[config.mk]
export PLATFORM = ihp-sg13g2
export DESIGN_NAME = uart_rx_frame_check
export DESIGN_NICKNAME = d
export VERILOG_FILES = /design/src/rtl/uart_rx_pkg.sv /design/src/rtl/uart_rx_frame_check_sat_counter.sv /design/src/rtl/uart_rx_frame_check.sv
export SDC_FILE = /design/constraint.sdc
export NUM_CORES = 1
export LEC_CHECK = 0
export BUFFER_PORTS_ARGS = -buffer_cell sg13g2_buf_2
export CORE_AREA = 18 18 152 155
export CTS_BUF_LIST = sg13g2_buf_16
export DETAILED_ROUTE_END_ITERATION = 12
export DIE_AREA = 0 0 170 173
export HOLD_SLACK_MARGIN = 0.03
export PLACE_DENSITY = 0.5
export SYNTH_ARGS = -nofsm -noshare
export SYNTH_HDL_FRONTEND = slang
export SYNTH_SLANG_ARGS = --single-unit
[constraint.sdc]
create_clock -name CLK -period 1.2 [get_ports CLK]
set_input_delay 0.12 -clock CLK [delete_from_list [all_inputs] [get_ports CLK]]
set_output_delay 0.12 -clock CLK [all_outputs]
set_load 0.01 [all_outputs]
[src/rtl/uart_rx_pkg.sv]
// Shared definitions for the UART receive frame checker.
// Holds the frame FSM states, parity type codes and counter defaults.
package uart_rx_pkg;

    typedef enum logic [2:0] {
        ST_IDLE   = 3'd0,
        ST_START  = 3'd1,
        ST_DATA   = 3'd2,
        ST_PARITY = 3'd3,
        ST_STOP1  = 3'd4,
        ST_STOP2  = 3'd5
    } rx_state_t;

    localparam logic PAR_EVEN = 1'b0;
    localparam logic PAR_ODD  = 1'b1;

    localparam int ERR_CNT_WIDTH_DEF = 8;

endpackage

[src/rtl/uart_rx_frame_check_sat_counter.sv]
// Saturating up-counter with synchronous clear; clear beats increment.
// Ports: clk, rst (sync, active-high), clr, inc, count[WIDTH-1:0].
module sat_counter #(
    parameter int WIDTH = 8
) (
    input  logic             clk,
    input  logic             rst,
    input  logic             clr,
    input  logic             inc,
    output logic [WIDTH-1:0] count
);

    always_ff @(posedge clk) begin
        if (rst || clr) begin
            count <= '0;
        end else if (inc && (count != {WIDTH{1'b1}})) begin
            count <= count + {{(WIDTH-1){1'b0}}, 1'b1};
        end
    end

endmodule

[src/rtl/uart_rx_frame_check.sv]
// UART Rx frame tracker: walks start/data/parity/stop bits on bit_strobe,
// rebuilds the data word and reports start/parity/stop errors on frame_done.
// Ports: CLK, RST (sync, active-high); cfg_par_en/cfg_par_typ/cfg_stop2
// latched at frame_start; bit_strobe + sampled_bit from the sampler;
// cnt_clr clears counters. Outputs busy, frame_done, data_out, the three
// error flags and their saturating counters.
module uart_rx_frame_check
    import uart_rx_pkg::*;
#(
    parameter int DATA_WIDTH    = 8,
    parameter int ERR_CNT_WIDTH = ERR_CNT_WIDTH_DEF
) (
    input  logic                     CLK,
    input  logic                     RST,
    input  logic                     cfg_par_en,
    input  logic                     cfg_par_typ,
    input  logic                     cfg_stop2,
    input  logic                     frame_start,
    input  logic                     bit_strobe,
    input  logic                     sampled_bit,
    input  logic                     cnt_clr,
    output logic                     busy,
    output logic                     frame_done,
    output logic [DATA_WIDTH-1:0]    data_out,
    output logic                     strt_err,
    output logic                     par_err,
    output logic                     stp_err,
    output logic [ERR_CNT_WIDTH-1:0] par_err_cnt,
    output logic [ERR_CNT_WIDTH-1:0] stp_err_cnt,
    output logic [ERR_CNT_WIDTH-1:0] strt_err_cnt
);

    localparam logic [3:0] IDX_LAST = 4'(DATA_WIDTH - 1);

    rx_state_t             state;
    logic                  par_en_q;
    logic                  par_typ_q;
    logic                  stop2_q;
    logic [3:0]            bit_idx;
    logic [DATA_WIDTH-1:0] shreg;
    logic                  acc;
    logic                  par_pend;
    logic                  stp_pend;

    logic                  par_exp;
    logic                  stp_now;
    logic                  last_data;

    assign busy      = (state != ST_IDLE);
    assign par_exp   = acc ^ (par_typ_q == PAR_ODD);
    // Stop error including the bit being sampled right now.
    assign stp_now   = stp_pend | ~sampled_bit;
    assign last_data = (bit_idx == IDX_LAST);

    always_ff @(posedge CLK) begin
        if (RST) begin
            state      <= ST_IDLE;
            par_en_q   <= 1'b0;
            par_typ_q  <= 1'b0;
            stop2_q    <= 1'b0;
            bit_idx    <= '0;
            shreg      <= '0;
            acc        <= 1'b0;
            par_pend   <= 1'b0;
            stp_pend   <= 1'b0;
            frame_done <= 1'b0;
            data_out   <= '0;
            strt_err   <= 1'b0;
            par_err    <= 1'b0;
            stp_err    <= 1'b0;
        end else begin
            frame_done <= 1'b0;
            unique case (state)
                ST_IDLE: begin
                    if (frame_start) begin
                        par_en_q  <= cfg_par_en;
                        par_typ_q <= cfg_par_typ;
                        stop2_q   <= cfg_stop2;
                        par_pend  <= 1'b0;
                        stp_pend  <= 1'b0;
                        state     <= ST_START;
                    end
                end
                ST_START: begin
                    if (bit_strobe) begin
                        if (sampled_bit) begin
                            // Glitch: report now, keep the old word.
                            frame_done <= 1'b1;
                            strt_err   <= 1'b1;
                            par_err    <= 1'b0;
                            stp_err    <= 1'b0;
                            state      <= ST_IDLE;
                        end else begin
                            bit_idx <= '0;
                            acc     <= 1'b0;
                            state   <= ST_DATA;
                        end
                    end
                end
                ST_DATA: begin
                    if (bit_strobe) begin
                        // LSB arrives first, so shift in from the top.
                        shreg   <= {sampled_bit, shreg[DATA_WIDTH-1:1]};
                        acc     <= acc ^ sampled_bit;
                        bit_idx <= bit_idx + 4'd1;
                        if (last_data) begin
                            state <= par_en_q ? ST_PARITY : ST_STOP1;
                        end
                    end
                end
                ST_PARITY: begin
                    if (bit_strobe) begin
                        par_pend <= (sampled_bit != par_exp);
                        state    <= ST_STOP1;
                    end
                end
                ST_STOP1: begin
                    if (bit_strobe) begin
                        if (stop2_q) begin
                            stp_pend <= stp_now;
                            state    <= ST_STOP2;
                        end else begin
                            frame_done <= 1'b1;
                            data_out   <= shreg;
                            strt_err   <= 1'b0;
                            par_err    <= par_en_q & par_pend;
                            stp_err    <= stp_now;
                            state      <= ST_IDLE;
                        end
                    end
                end
                ST_STOP2: begin
                    if (bit_strobe) begin
                        frame_done <= 1'b1;
                        data_out   <= shreg;
                        strt_err   <= 1'b0;
                        par_err    <= par_en_q & par_pend;
                        stp_err    <= stp_now;
                        state      <= ST_IDLE;
                    end
                end
                default: begin
                    state <= ST_IDLE;
                end
            endcase
        end
    end

    sat_counter #(.WIDTH(ERR_CNT_WIDTH)) u_par_cnt (
        .clk   (CLK),
        .rst   (RST),
        .clr   (cnt_clr),
        .inc   (frame_done & par_err),
        .count (par_err_cnt)
    );

    sat_counter #(.WIDTH(ERR_CNT_WIDTH)) u_stp_cnt (
        .clk   (CLK),
        .rst   (RST),
        .clr   (cnt_clr),
        .inc   (frame_done & stp_err),
        .count (stp_err_cnt)
    );

    sat_counter #(.WIDTH(ERR_CNT_WIDTH)) u_strt_cnt (
        .clk   (CLK),
        .rst   (RST),
        .clr   (cnt_clr),
        .inc   (frame_done & strt_err),
        .count (strt_err_cnt)
    );

endmodule

# Yosys cells after proc, flatten, opt, wreduce, memory -nomap -nowiden

Cells that the tools add are included.

Register bits after elaboration: 57

$add $sub $neg: 4
Eq/ne operators: 21
Mux-type cells: 51
Bitwise logic cells: 8
Reduce and logical (&&, ||, !) cells: 19

Operator list:

| operator                                       | count |
|---|---|
| two-way mux 3 bit                              | 9 |
| two-way mux 1 bit                              | 25 |
| adder 8 x 1 -> 8 bit (second input constant)   | 3 |
| two-way mux 8 bit                              | 3 |
| != test 8 bit (second input constant)          | 3 |
| != test 2 bit (second input constant)          | 11 |
| case mux 3 bit (6 select lines)                | 1 |
| case mux 8 bit (2 select lines)                | 1 |
| two-way mux 4 bit                              | 3 |
| case mux 1 bit (3 select lines)                | 4 |
| AND reduction 4 bit                            | 3 |
| case mux 4 bit (2 select lines)                | 1 |
| nonzero test 2 bit                             | 4 |
| AND reduction 7 bit                            | 1 |
| == test 3 x 2 -> 1 bit (second input constant) | 2 |
| == test 3 bit (second input constant)          | 2 |
| case mux 1 bit (2 select lines)                | 3 |
| AND reduction 6 bit                            | 1 |
| nonzero test 3 bit                             | 2 |
| adder 4 x 1 -> 4 bit (second input constant)   | 1 |
| AND 1 bit                                      | 4 |
| == test 4 x 3 -> 1 bit (second input constant) | 1 |
| AND reduction 2 bit                            | 2 |
| == test 3 x 1 -> 1 bit (second input constant) | 1 |
| other kinds (9)                                | 12 |

# Logic depth before layout (Yosys ltp)

Gate-level depths: netlist of the first run.

Word-level depth: 5
Depth in mapped cells: 6
Depth with buffers taken out: 5

# Modules after synthesis

From an unflattened synthesis of the first run, not the netlist that was laid out.

Cells, all modules: 332
Area, all modules: 5,508.4 sq um

By module, submodules not included:

| module              | times used | cells an instance | area each (sq um) | sequential area each (sq um) |
|---|---|---|---|---|
| uart_rx_frame_check | 1          | 188               | 3,151.5           | 1,616.6 |
| sat_counter         | 3          | 48                | 785.6             | 391.9 |

# Least setup slack after synthesis of the first run

Ideal clock, no wire load.

Path kind: register -> register
From: register frame_done
To: register u_stp_cnt.count[7]
Data arrival time: 926 ps
Data required time: 1,074 ps
Path slack: 148 ps
Cell stages (with the launch flop): 6
Cells stage by stage: dfrbpq_1 and3_2 and4_2 nand3_1 or2_1 a21oi_1

Longest elaborated chain between the ends: 2

Ends and longest elaborated chain:

| item                   | RTL line                              | source |
|---|---|---|
| start, declared        | uart_rx_frame_check.sv:23             | `output logic frame_done,` |
| start signal, assigned | uart_rx_frame_check.sv:66             | `frame_done <= 1'b0;` |
| start signal, assigned | uart_rx_frame_check.sv:72             | `frame_done <= 1'b0;` |
| start signal, assigned | uart_rx_frame_check.sv:88             | `frame_done <= 1'b1;` |
| AND 1 bit              | uart_rx_frame_check.sv:161            | `.inc (frame_done & stp_err),` |
| logical AND 1 bit      | uart_rx_frame_check_sat_counter.sv:16 | `end else if (inc && (count != {WIDTH{1'b1}})) begin` |
| end signal, assigned   | uart_rx_frame_check_sat_counter.sv:17 | `count <= count + {{(WIDTH-1){1'b0}}, 1'b1};` |
| end, declared          | uart_rx_frame_check_sat_counter.sv:10 | `output logic [WIDTH-1:0] count` |

Every way passes these cells.
A chain may end at the register's enable or synchronous reset.

# Worst setup path in the final report of the first run

Ends and elaborated chain as after synthesis.

==> impl_metrics.toml, run 1 <==
[synthesis]
synth-xor-area-share_pct = 0.555
synth-seq-cells = 57
synth_comb_area_leader = "simple AND/OR/NAND/NOR gates"
avgSynthCellArea_um2 = 16.2
synth_largest_area_cell = "dfrbpq_1"
synth_compound_area_share_pct = 12.9
synth_area_um2 = 5230
yosysSeqAreaShare_pct = 53.3
synth.distinct_cells = 33
netlist.area_leader.share_pct = 53.3
yosys.area_share.simple_pct = 26.7
muxShareOfSynthArea_pct = 1.73
syn_inst = 324
ys_warn_count = 1
yosysMostFrequentCell = "dfrbpq_1"
synth.area.top_cells = "dfrbpq_1 53%, a21oi_1 7.5%, nand2_1 6.4%"
ys.flop_type = "dfrbpq_1"
ys_top_cells_by_count = "57 x dfrbpq_1, 46 x nand2_1, 43 x a21oi_1"

[setup_path]
critPathCapture = "u_stp_cnt.count[7]$_SDFFE_PP0P_"
required_ns = 1.29
cp_max_fo = 7
critPathCaptureType = "flip-flop"
rr_startpoint = "frame_done$_SDFF_PP0_"
critPathSlowestCell = "and4_2"
critPathKind = "reg2reg"
r2r_cells = 5
r2r_end = "u_stp_cnt.count[7]$_SDFFE_PP0P_"
crit_chain = "and3_2, and4_2, nand3_1, or2_1, a21oi_1"
startpoint = "frame_done$_SDFF_PP0_"
path_delay_family = "simple AND/OR/NAND/NOR gates"
path_depth = 5
regToRegSetupSlack_ns = 0.11
cpPeakStageDelay_ns = 0.23
worst_setup_path_start_kind = "flip-flop"
crit_arrival_ns = 1.17
cp.buffers_inverters = 0

[detailed_routing]
vias = 2410
wl_um = 9730
ant_nets = 0
avgRoutedWirePerCell_um = 21.3
drt_iter0_markers = 148
vias_per_cell = 5.27
drc_errors = 0
dr.pass1.iters = 4

[cts]
cts.clk_slew.worst_paths_ns = 0.02
numCtsBuffers = 17
cts_tree = "built"
root_buffer = "buf_16"
clk_latency_ns = 0.21
holdBufCountCts = 0
clock_sinks = 57
clk_path_buf_depth = 2
htreeDepth = 4

[floorplanning]
die_y_um = 173
start_util_pct = 28.8
dieArea_um2 = 29400
core-area_um2 = 18200
n_tap_cell = 0
fp.dieW_um = 170
rows = 36
io_pins = 46

[hold_path]
hp-class = "in2reg"

[final_layout]
drive_gt1_share_pct = 16.8
nets = 461
fin_area_um2 = 6900
final_cells = 457
area_growth_pct = 31.8
antenna_cells = 0

[timing]
maxSlewHeadroom_pct = 85.9
setup_ws_ns = 0.114
min_period_over_period_pct = 90.5
setup_viol = 0
tightest_slew_ns = 0.355
period_needed_ns = 1.09
fmax_mhz = 921
finalClockSkew_ns = 0.00674
fin_setup_tns_ns = 0
hold_viol_final = 0
rsz0062_at_grt = "false"
whs_ns = 0.0722
slew_violations = 0
drv_fanout = 1

[global_routing]
grt_pass1_vias = 2469
grtUsageTotal_pct = 4.78
grt_max_degree = 17
grt_pass1_wl_um = 15800
antenna_found_initial = 0
grt_overflow_total = 0

[placed_design]
place_inst = 432
gp_congestion = 0.448
portBuffers = 45
place_ws_ns = 0.0809
post_dp_cell_area_um2 = 6070
dp_hpwl_um = 7290

[flow_run]
max_cap_violations = 0

[pwr]
p_leak_nw = 735
vdd_drop_max_uv = 29600
cellPowerDensity_nw_per_um2 = 854

[status]
status = "finished, violations left"
violations = "fanout limit"
==> cells in the final DEF, fill, tap and decap left out, types with 4 or more instances in the layout <==
master    count
nor2_1       21
inv_1        21
dfrbpq_1     55
buf_2        47
tiehi        57
buf_1        20
o21ai_1      22
nand3_1      19
nand2_1      46
nand2b_1      7
a21oi_1      43
buf_16       17
and2_1        9
nor2b_1       5
nor3_1       16
and3_1        5
mux2_1        5
or2_1         8
and4_1        4
==> flip-flops by register name (all words and copies together) (netlist names) <==
signal and count:
acc 1, bit_idx 4, data_out 8, frame_done 1, par_en_q 1, par_err 1
par_pend 1, par_typ_q 1, shreg 8, state 3, stop2_q 1, stp_err 1
stp_pend 1, strt_err 1, u_par_cnt.count 8, u_stp_cnt.count 8, u_strt_cnt.count 8
==> power by group <==
| part | internal (mW) | switching (mW) |
|---|---|---|
| logic | 0.168 | 0.215 |
| clock network | 2.06 | 0.757 |
| registers | 2.65 | 0.0444 |
| total | 4.87 | 1.02 |
==> metrics by stage <==
step	util [%]	power (mW)
finish	38.0	5.89
global route	38.0	6.09
CTS	37.9	5.93
detailed placement	33.4	3.08
global placement	33.4	3.08
floorplan	-	2.99
==> per-layer routing <==
metal / GRT usage [%] / routed length, um / share of wire [%]
Metal5: 0 / 0 / 0
Metal4: 0 / 91 / 0.93
Metal3: 7.10 / 4050 / 42
Metal2: 12.6 / 5590 / 57
==> worst min-delay path by stage <==
| stage | start | endpoint | cells past startpoint |
|---|---|---|---|
| after global routing | RST | par_typ_q$_SDFFE_PP0P_ | 2 |
| final | RST | par_en_q$_SDFFE_PP0P_ | 2 |
| after floorplan | bit_strobe | state[2]$_SDFFE_PP0P_ | 3 |
| after detailed placement | shreg[0]$_SDFFE_PP0P_ | data_out[0]$_SDFFE_PP0P_ | 2 |
| after CTS | RST | par_en_q$_SDFFE_PP0P_ | 2 |
| after global placement | shreg[0]$_SDFFE_PP0P_ | shreg[0]$_SDFFE_PP0P_ | 2 |
==> logic make-up (layout without fill, tap and decap cells) <==
family	count (synthesis)	after routing
flip-flops	57	57
other	1	57
AO/OA/AOI/OAI	72	72
AND/OR/NAND/NOR	157	157
XOR/XNOR	2	2
multiplexers	5	5
buffers and inverters	30	107
==> layout make-up <==
| class | instances | area, um2 |
|---|---|---|
| Fill cell | 1177 | 11300 |
| Sequential cell | 57 | 2800 |
| Multi-Input combinational cell | 236 | 2200 |
| Clock buffer | 17 | 771 |
| Timing Repair Buffer | 68 | 595 |
| Tie cell | 57 | 414 |
| Inverter | 15 | 83.5 |
| Clock inverter | 7 | 38.1 |
==> repair_timing <==
action,CTS,global route
endpoints found under the setup margin,0,6
setup buffers,0,1
resized for setup,0,5
Power figures use the tool's default switching activity.
==> run 2, diff against run 1 <==
--- a/config.mk
+++ b/config.mk
@@ -6,12 +6,14 @@
 export NUM_CORES = 1
 export LEC_CHECK = 0
 export BUFFER_PORTS_ARGS = -buffer_cell sg13g2_buf_2
+export CELL_PAD_IN_SITES_DETAIL_PLACEMENT = 1
+export CELL_PAD_IN_SITES_GLOBAL_PLACEMENT = 1
 export CORE_AREA = 18 18 152 155
 export CTS_BUF_LIST = sg13g2_buf_16
 export DETAILED_ROUTE_END_ITERATION = 12
 export DIE_AREA = 0 0 170 173
 export HOLD_SLACK_MARGIN = 0.03
-export PLACE_DENSITY = 0.5
+export PLACE_DENSITY = 0.59
 export SYNTH_ARGS = -nofsm -noshare
 export SYNTH_HDL_FRONTEND = slang
 export SYNTH_SLANG_ARGS = --single-unit
==> impl_metrics.toml, run 2 (synthesis results as in run 1) <==
[setup_path]
r2r_cells = 6
cp_max_fo = 7
rr_startpoint = "state[0]$_SDFFE_PP0P_"
crit_arrival_ns = 1.20
r2r_end = "stop2_q$_SDFFE_PP0P_"
worst_setup_path_start_kind = "flip-flop"
required_ns = 1.28
critPathKind = "reg2reg"
regToRegSetupSlack_ns = 0.09
critPathCaptureType = "flip-flop"

[timing]
drv_fanout = 1
slew_violations = 0
finalClockSkew_ns = 0.00512
setup_viol = 0
min_period_over_period_pct = 92.8
maxSlewHeadroom_pct = 86.4
whs_ns = 0.108
period_needed_ns = 1.11
fmax_mhz = 898
tightest_slew_ns = 0.340
hold_viol_final = 0
fin_setup_tns_ns = 0

[detailed_routing]
wl_um = 10400
avgRoutedWirePerCell_um = 22.3
ant_nets = 0
vias = 2480
vias_per_cell = 5.31
drt_iter0_markers = 108
dr.pass1.iters = 4
drc_errors = 0

[final_layout]
nets = 471
area_growth_pct = 33.2
layout_commonest_cell = "tiehi"
antenna_cells = 0
layout_common_cells = "57 x tiehi, 54 x dfrbpq_1, 50 x buf_2"
nFillCells = 1323
drive_gt1_share_pct = 17.1

[global_routing]
grtUsageTotal_pct = 5.10
grt_pass1_vias = 2663
grt_overflow_total = 0
grt_pass1_wl_um = 16800
antenna_found_initial = 0
grt_max_degree = 17

[hold_path]
min_path_cells = 2
hp-start = "RST"
hold-path-endpoint = "par_err$_SDFFE_PP0P_"
hp-class = "in2reg"

[cts]
root_buffer = "buf_16"
clock_sinks = 57
cts_tree = "built"
numCtsBuffers = 17
clk_latency_ns = 0.21
cts.clk_slew.worst_paths_ns = 0.02
holdBufCountCts = 0
htreeDepth = 4
clk_path_buf_depth = 2

[placed_design]
dp_hpwl_um = 7890
gp_congestion = 0.452
portBuffers = 45

[floorplanning]
start_util_pct = 28.8
n_tap_cell = 0
rows = 36
die_y_um = 173
dieArea_um2 = 29400
fp.dieW_um = 170
core-area_um2 = 18200
io_pins = 46

[status]
violations = "fanout limit"
status = "finished, violations left"

[pwr]
vdd_drop_max_uv = 11600
p_leak_nw = 690
cellPowerDensity_nw_per_um2 = 854
power_mw = 5.96

[flow_run]
max_cap_violations = 0
run 2: layer usage:
layer   part of all wire (%)  track usage (%)  wire (um)
Metal5                     0                0          0
Metal4                  0.51                0         53
Metal3                    42             7.64       4360
Metal2                    58             13.4       5990
run 2: stage by stage:
step,setup slack (ns),area (um2),util (%),std cells
after floorplan,0.148,5640,-,380
after global placement,0.0424,6090,33.5,434
after detailed placement,0.0346,6090,33.5,434
after CTS,0.0290,6900,38.0,458
after global routing,-0.00571,6970,38.4,467
final,0.0863,6970,38.4,467
run 2: worst max-delay path, stage by stage, from the launching register on:
cell,delay [ns]
dfrbpq_2,0.21
buf_1,0.08
buf_2,0.09
or3_2,0.17
or2_1,0.17
mux2_1,0.15
nor2b_1,0.10
run 2: how the worst max path moves through the flow:
stage / from / to / cells after the start
2_1_floorplan: frame_done$_SDFF_PP0_ / u_stp_cnt.count[7]$_SDFFE_PP0P_ / 5
3_3_place_gp: state[2]$_SDFFE_PP0P_ / state[1]$_SDFFE_PP0P_ / 5
3_5_place_dp: state[0]$_SDFFE_PP0P_ / state[1]$_SDFFE_PP0P_ / 5
4_1_cts: state[0]$_SDFFE_PP0P_ / state[1]$_SDFFE_PP0P_ / 5
5_1_grt: state[1]$_SDFFE_PP0P_ / state[2]$_SDFFE_PP0P_ / 7
6_report: state[0]$_SDFFE_PP0P_ / stop2_q$_SDFFE_PP0P_ / 6
run 2: what timing repair did:
action,CTS,global route
endpoints found under the setup margin,0,3
setup buffers,0,9
resized for setup,0,6
run 2: power by group:
part           internal [mW]  switching [mW]
logic                  0.211           0.242
clock network           2.06           0.755
registers               2.65          0.0439
total                   4.92            1.04
run 2: cell type report:
| type | instances | area, um2 | share of cell area [%] |
|---|---|---|---|
| tie cells | 57 | 414 | 5.93 |
| clock buffers | 17 | 771 | 11.1 |
| repair buffers | 78 | 673 | 9.65 |
| inverters | 15 | 83.5 | 1.20 |
| flip-flops and latches | 57 | 2800 | 40.1 |
| clock inverters | 7 | 38.1 | 0.546 |
| multi-input cells | 236 | 2200 | 31.5 |
==> run 3, diff against run 2 <==
--- a/config.mk
+++ b/config.mk
@@ -5,15 +5,16 @@
 export SDC_FILE = /design/constraint.sdc
 export NUM_CORES = 1
 export LEC_CHECK = 0
+export ABC_AREA = 1
 export BUFFER_PORTS_ARGS = -buffer_cell sg13g2_buf_2
-export CELL_PAD_IN_SITES_DETAIL_PLACEMENT = 1
-export CELL_PAD_IN_SITES_GLOBAL_PLACEMENT = 1
+export CELL_PAD_IN_SITES_DETAIL_PLACEMENT = 0
+export CELL_PAD_IN_SITES_GLOBAL_PLACEMENT = 2
 export CORE_AREA = 18 18 152 155
 export CTS_BUF_LIST = sg13g2_buf_16
 export DETAILED_ROUTE_END_ITERATION = 12
 export DIE_AREA = 0 0 170 173
 export HOLD_SLACK_MARGIN = 0.03
-export PLACE_DENSITY = 0.59
+export PLACE_DENSITY = 0.7
 export SYNTH_ARGS = -nofsm -noshare
 export SYNTH_HDL_FRONTEND = slang
 export SYNTH_SLANG_ARGS = --single-unit
==> impl_metrics.toml, run 3 <==
[status]
status = "finished, violations left"
violations = "fanout limit"

[pwr]
vdd_drop_max_uv = 11800
p_leak_nw = 732
cellPowerDensity_nw_per_um2 = 924

[global_routing]
grt_pass1_vias = 2492
grt_max_degree = 17
grtUsageTotal_pct = 4.68
grt_overflow_total = 0
antenna_found_initial = 0
grt_pass1_wl_um = 15400

[synthesis]
netlist.area_leader.share_pct = 53.3
synth-seq-cells = 57
yosysSeqAreaShare_pct = 53.3
yosysMostFrequentCell = "dfrbpq_1"
ys_warn_count = 1
ys_top_cells_by_count = "57 x dfrbpq_1, 48 x a21oi_1, 45 x nand2_1"
synth.distinct_cells = 27
synth.area.top_cells = "dfrbpq_1 53%, a21oi_1 8.3%, nand2_1 6.2%"
ys.flop_type = "dfrbpq_1"
synth_area_um2 = 5240
syn_inst = 340
avgSynthCellArea_um2 = 15.4
synth_largest_area_cell = "dfrbpq_1"

[setup_path]
regToRegSetupSlack_ns = 0.09
required_ns = 1.28
critPathCaptureType = "flip-flop"
crit_arrival_ns = 1.19
rr_startpoint = "state[1]$_SDFFE_PP0P_"
r2r_cells = 7
r2r_end = "shreg[6]$_SDFFE_PP0P_"
worst_setup_path_start_kind = "flip-flop"
critPathKind = "reg2reg"
cp_max_fo = 8

[flow_run]
max_cap_violations = 0

[floorplanning]
die_y_um = 173
n_tap_cell = 0
fp.dieW_um = 170
start_util_pct = 28.9
rows = 36
dieArea_um2 = 29400
core-area_um2 = 18200
io_pins = 46

[cts]
clk_latency_ns = 0.22
numCtsBuffers = 17
cts.clk_slew.worst_paths_ns = 0.02
root_buffer = "buf_16"
clk_path_buf_depth = 2
cts_tree = "built"
htreeDepth = 4
holdBufCountCts = 0
clock_sinks = 57

[placed_design]
portBuffers = 45
gp_congestion = 0.467
dp_hpwl_um = 7340

[final_layout]
nets = 479
layout_common_cells = "57 x dfrbpq_1, 57 x tiehi, 48 x a21oi_1"
nFillCells = 1189
antenna_cells = 0
area_growth_pct = 32.1
drive_gt1_share_pct = 19.6

[hold_path]
min_path_cells = 3
hp-class = "in2reg"
hold-path-endpoint = "par_en_q$_SDFFE_PP0P_"
hp-start = "cfg_par_en"

[detailed_routing]
ant_nets = 0
wl_um = 9560
vias = 2424
dr.pass1.iters = 4
avgRoutedWirePerCell_um = 20.1
drt_iter0_markers = 84
drc_errors = 0
vias_per_cell = 5.10

[timing]
tightest_slew_ns = 0.218
fin_setup_tns_ns = 0
slew_violations = 0
min_period_over_period_pct = 92.4
whs_ns = 0.129
fmax_mhz = 901
drv_fanout = 1
finalClockSkew_ns = 0.0158
rsz0062_at_grt = "false"
period_needed_ns = 1.11
hold_viol_final = 0
maxSlewHeadroom_pct = 91.3
setup_viol = 0
[run 3: cell count changes in the layout (fill, tap and decap cells not counted), moves of 5 or more]
cell     change
buf_1       -12
a21oi_1      +5
inv_1       +23
or2_1        -8
nor3_1       -5
mux2_1       -5
o21ai_1      +8
and2_1       -9
nor2_1       +8
nand2_2     +11
nor2_2       +5
[run 3: logic make-up (layout without fill, tap and decap cells)]
logic type             after synthesis  count (layout)  synth area share [%]
AO/OA/AOI/OAI                       81              81                  14.2
XOR/XNOR                             8               8                  2.21
other                                1              57                 0.138
buffers and inverters               48             127                  6.30
flip-flops                          57              57                  53.3
AND/OR/NAND/NOR                    145             145                  23.9
[run 3: routing by layer]
metal   part of all wire [%]  routed length, um  up-vias  track usage, %
Metal5                     0                  0        -               0
Metal4                  0.18                 17        0               0
Metal3                    46               4390       12            7.80
Metal2                    54               5150     1039            11.2
Metal1                     -                  -     1373               -
[run 3: how the worst max path moves through the flow]
stage               slack (ns)                     to  depth (start not counted)             startpoint
floorplan                 0.22   par_err$_SDFFE_PP0P_                          7  state[1]$_SDFFE_PP0P_
global placement          0.09  state[1]$_SDFFE_PP0P_                          5  state[2]$_SDFFE_PP0P_
detailed placement        0.09  state[2]$_SDFFE_PP0P_                          5  state[2]$_SDFFE_PP0P_
CTS                       0.08  state[2]$_SDFFE_PP0P_                          5  state[2]$_SDFFE_PP0P_
global route             0.009  state[0]$_SDFFE_PP0P_                          7  state[0]$_SDFFE_PP0P_
finish                    0.09  shreg[6]$_SDFFE_PP0P_                          7  state[1]$_SDFFE_PP0P_
[run 3: final cells by class]
class,count,area (um2),area share (%)
inverter,40,238,3.43
multi-input combinational,234,2120,30.6
tie,57,414,5.97
timing repair buffer,63,555,8.01
clock inverter,7,38.1,0.550
sequential,57,2790,40.3
clock buffer,17,771,11.1
[run 3: power breakdown]
part           internal [mW]  switching, mW
clock network           2.05          0.748
registers               2.84          0.106
logic                  0.260          0.394
[run 3: worst max-delay path, cell delays in order (launching register included)]
cell      delay, ns
dfrbpq_1       0.26
inv_8          0.05
nor2_2         0.07
nand2_2        0.10
nor2_2         0.18
buf_1          0.16
o21ai_1        0.08
a21oi_1        0.09
[run 3: timing repair]
action,4_1_cts,5_1_grt
resized for setup,0,1
setup endpoints to repair,0,6
setup buffers,0,2
[run 3: stage by stage]
stage	utilization, %	total power [mW]	cell area [um2]	std cells	setup slack (ns)
after detailed placement	33.5	3.61	6090	449	0.0874
after global routing	38.2	6.67	6930	475	0.00919
after CTS	38.0	6.45	6900	473	0.0825
final	38.2	6.40	6930	475	0.0906
after floorplan	-	3.40	5650	396	0.222
after global placement	33.5	3.61	6090	449	0.0864
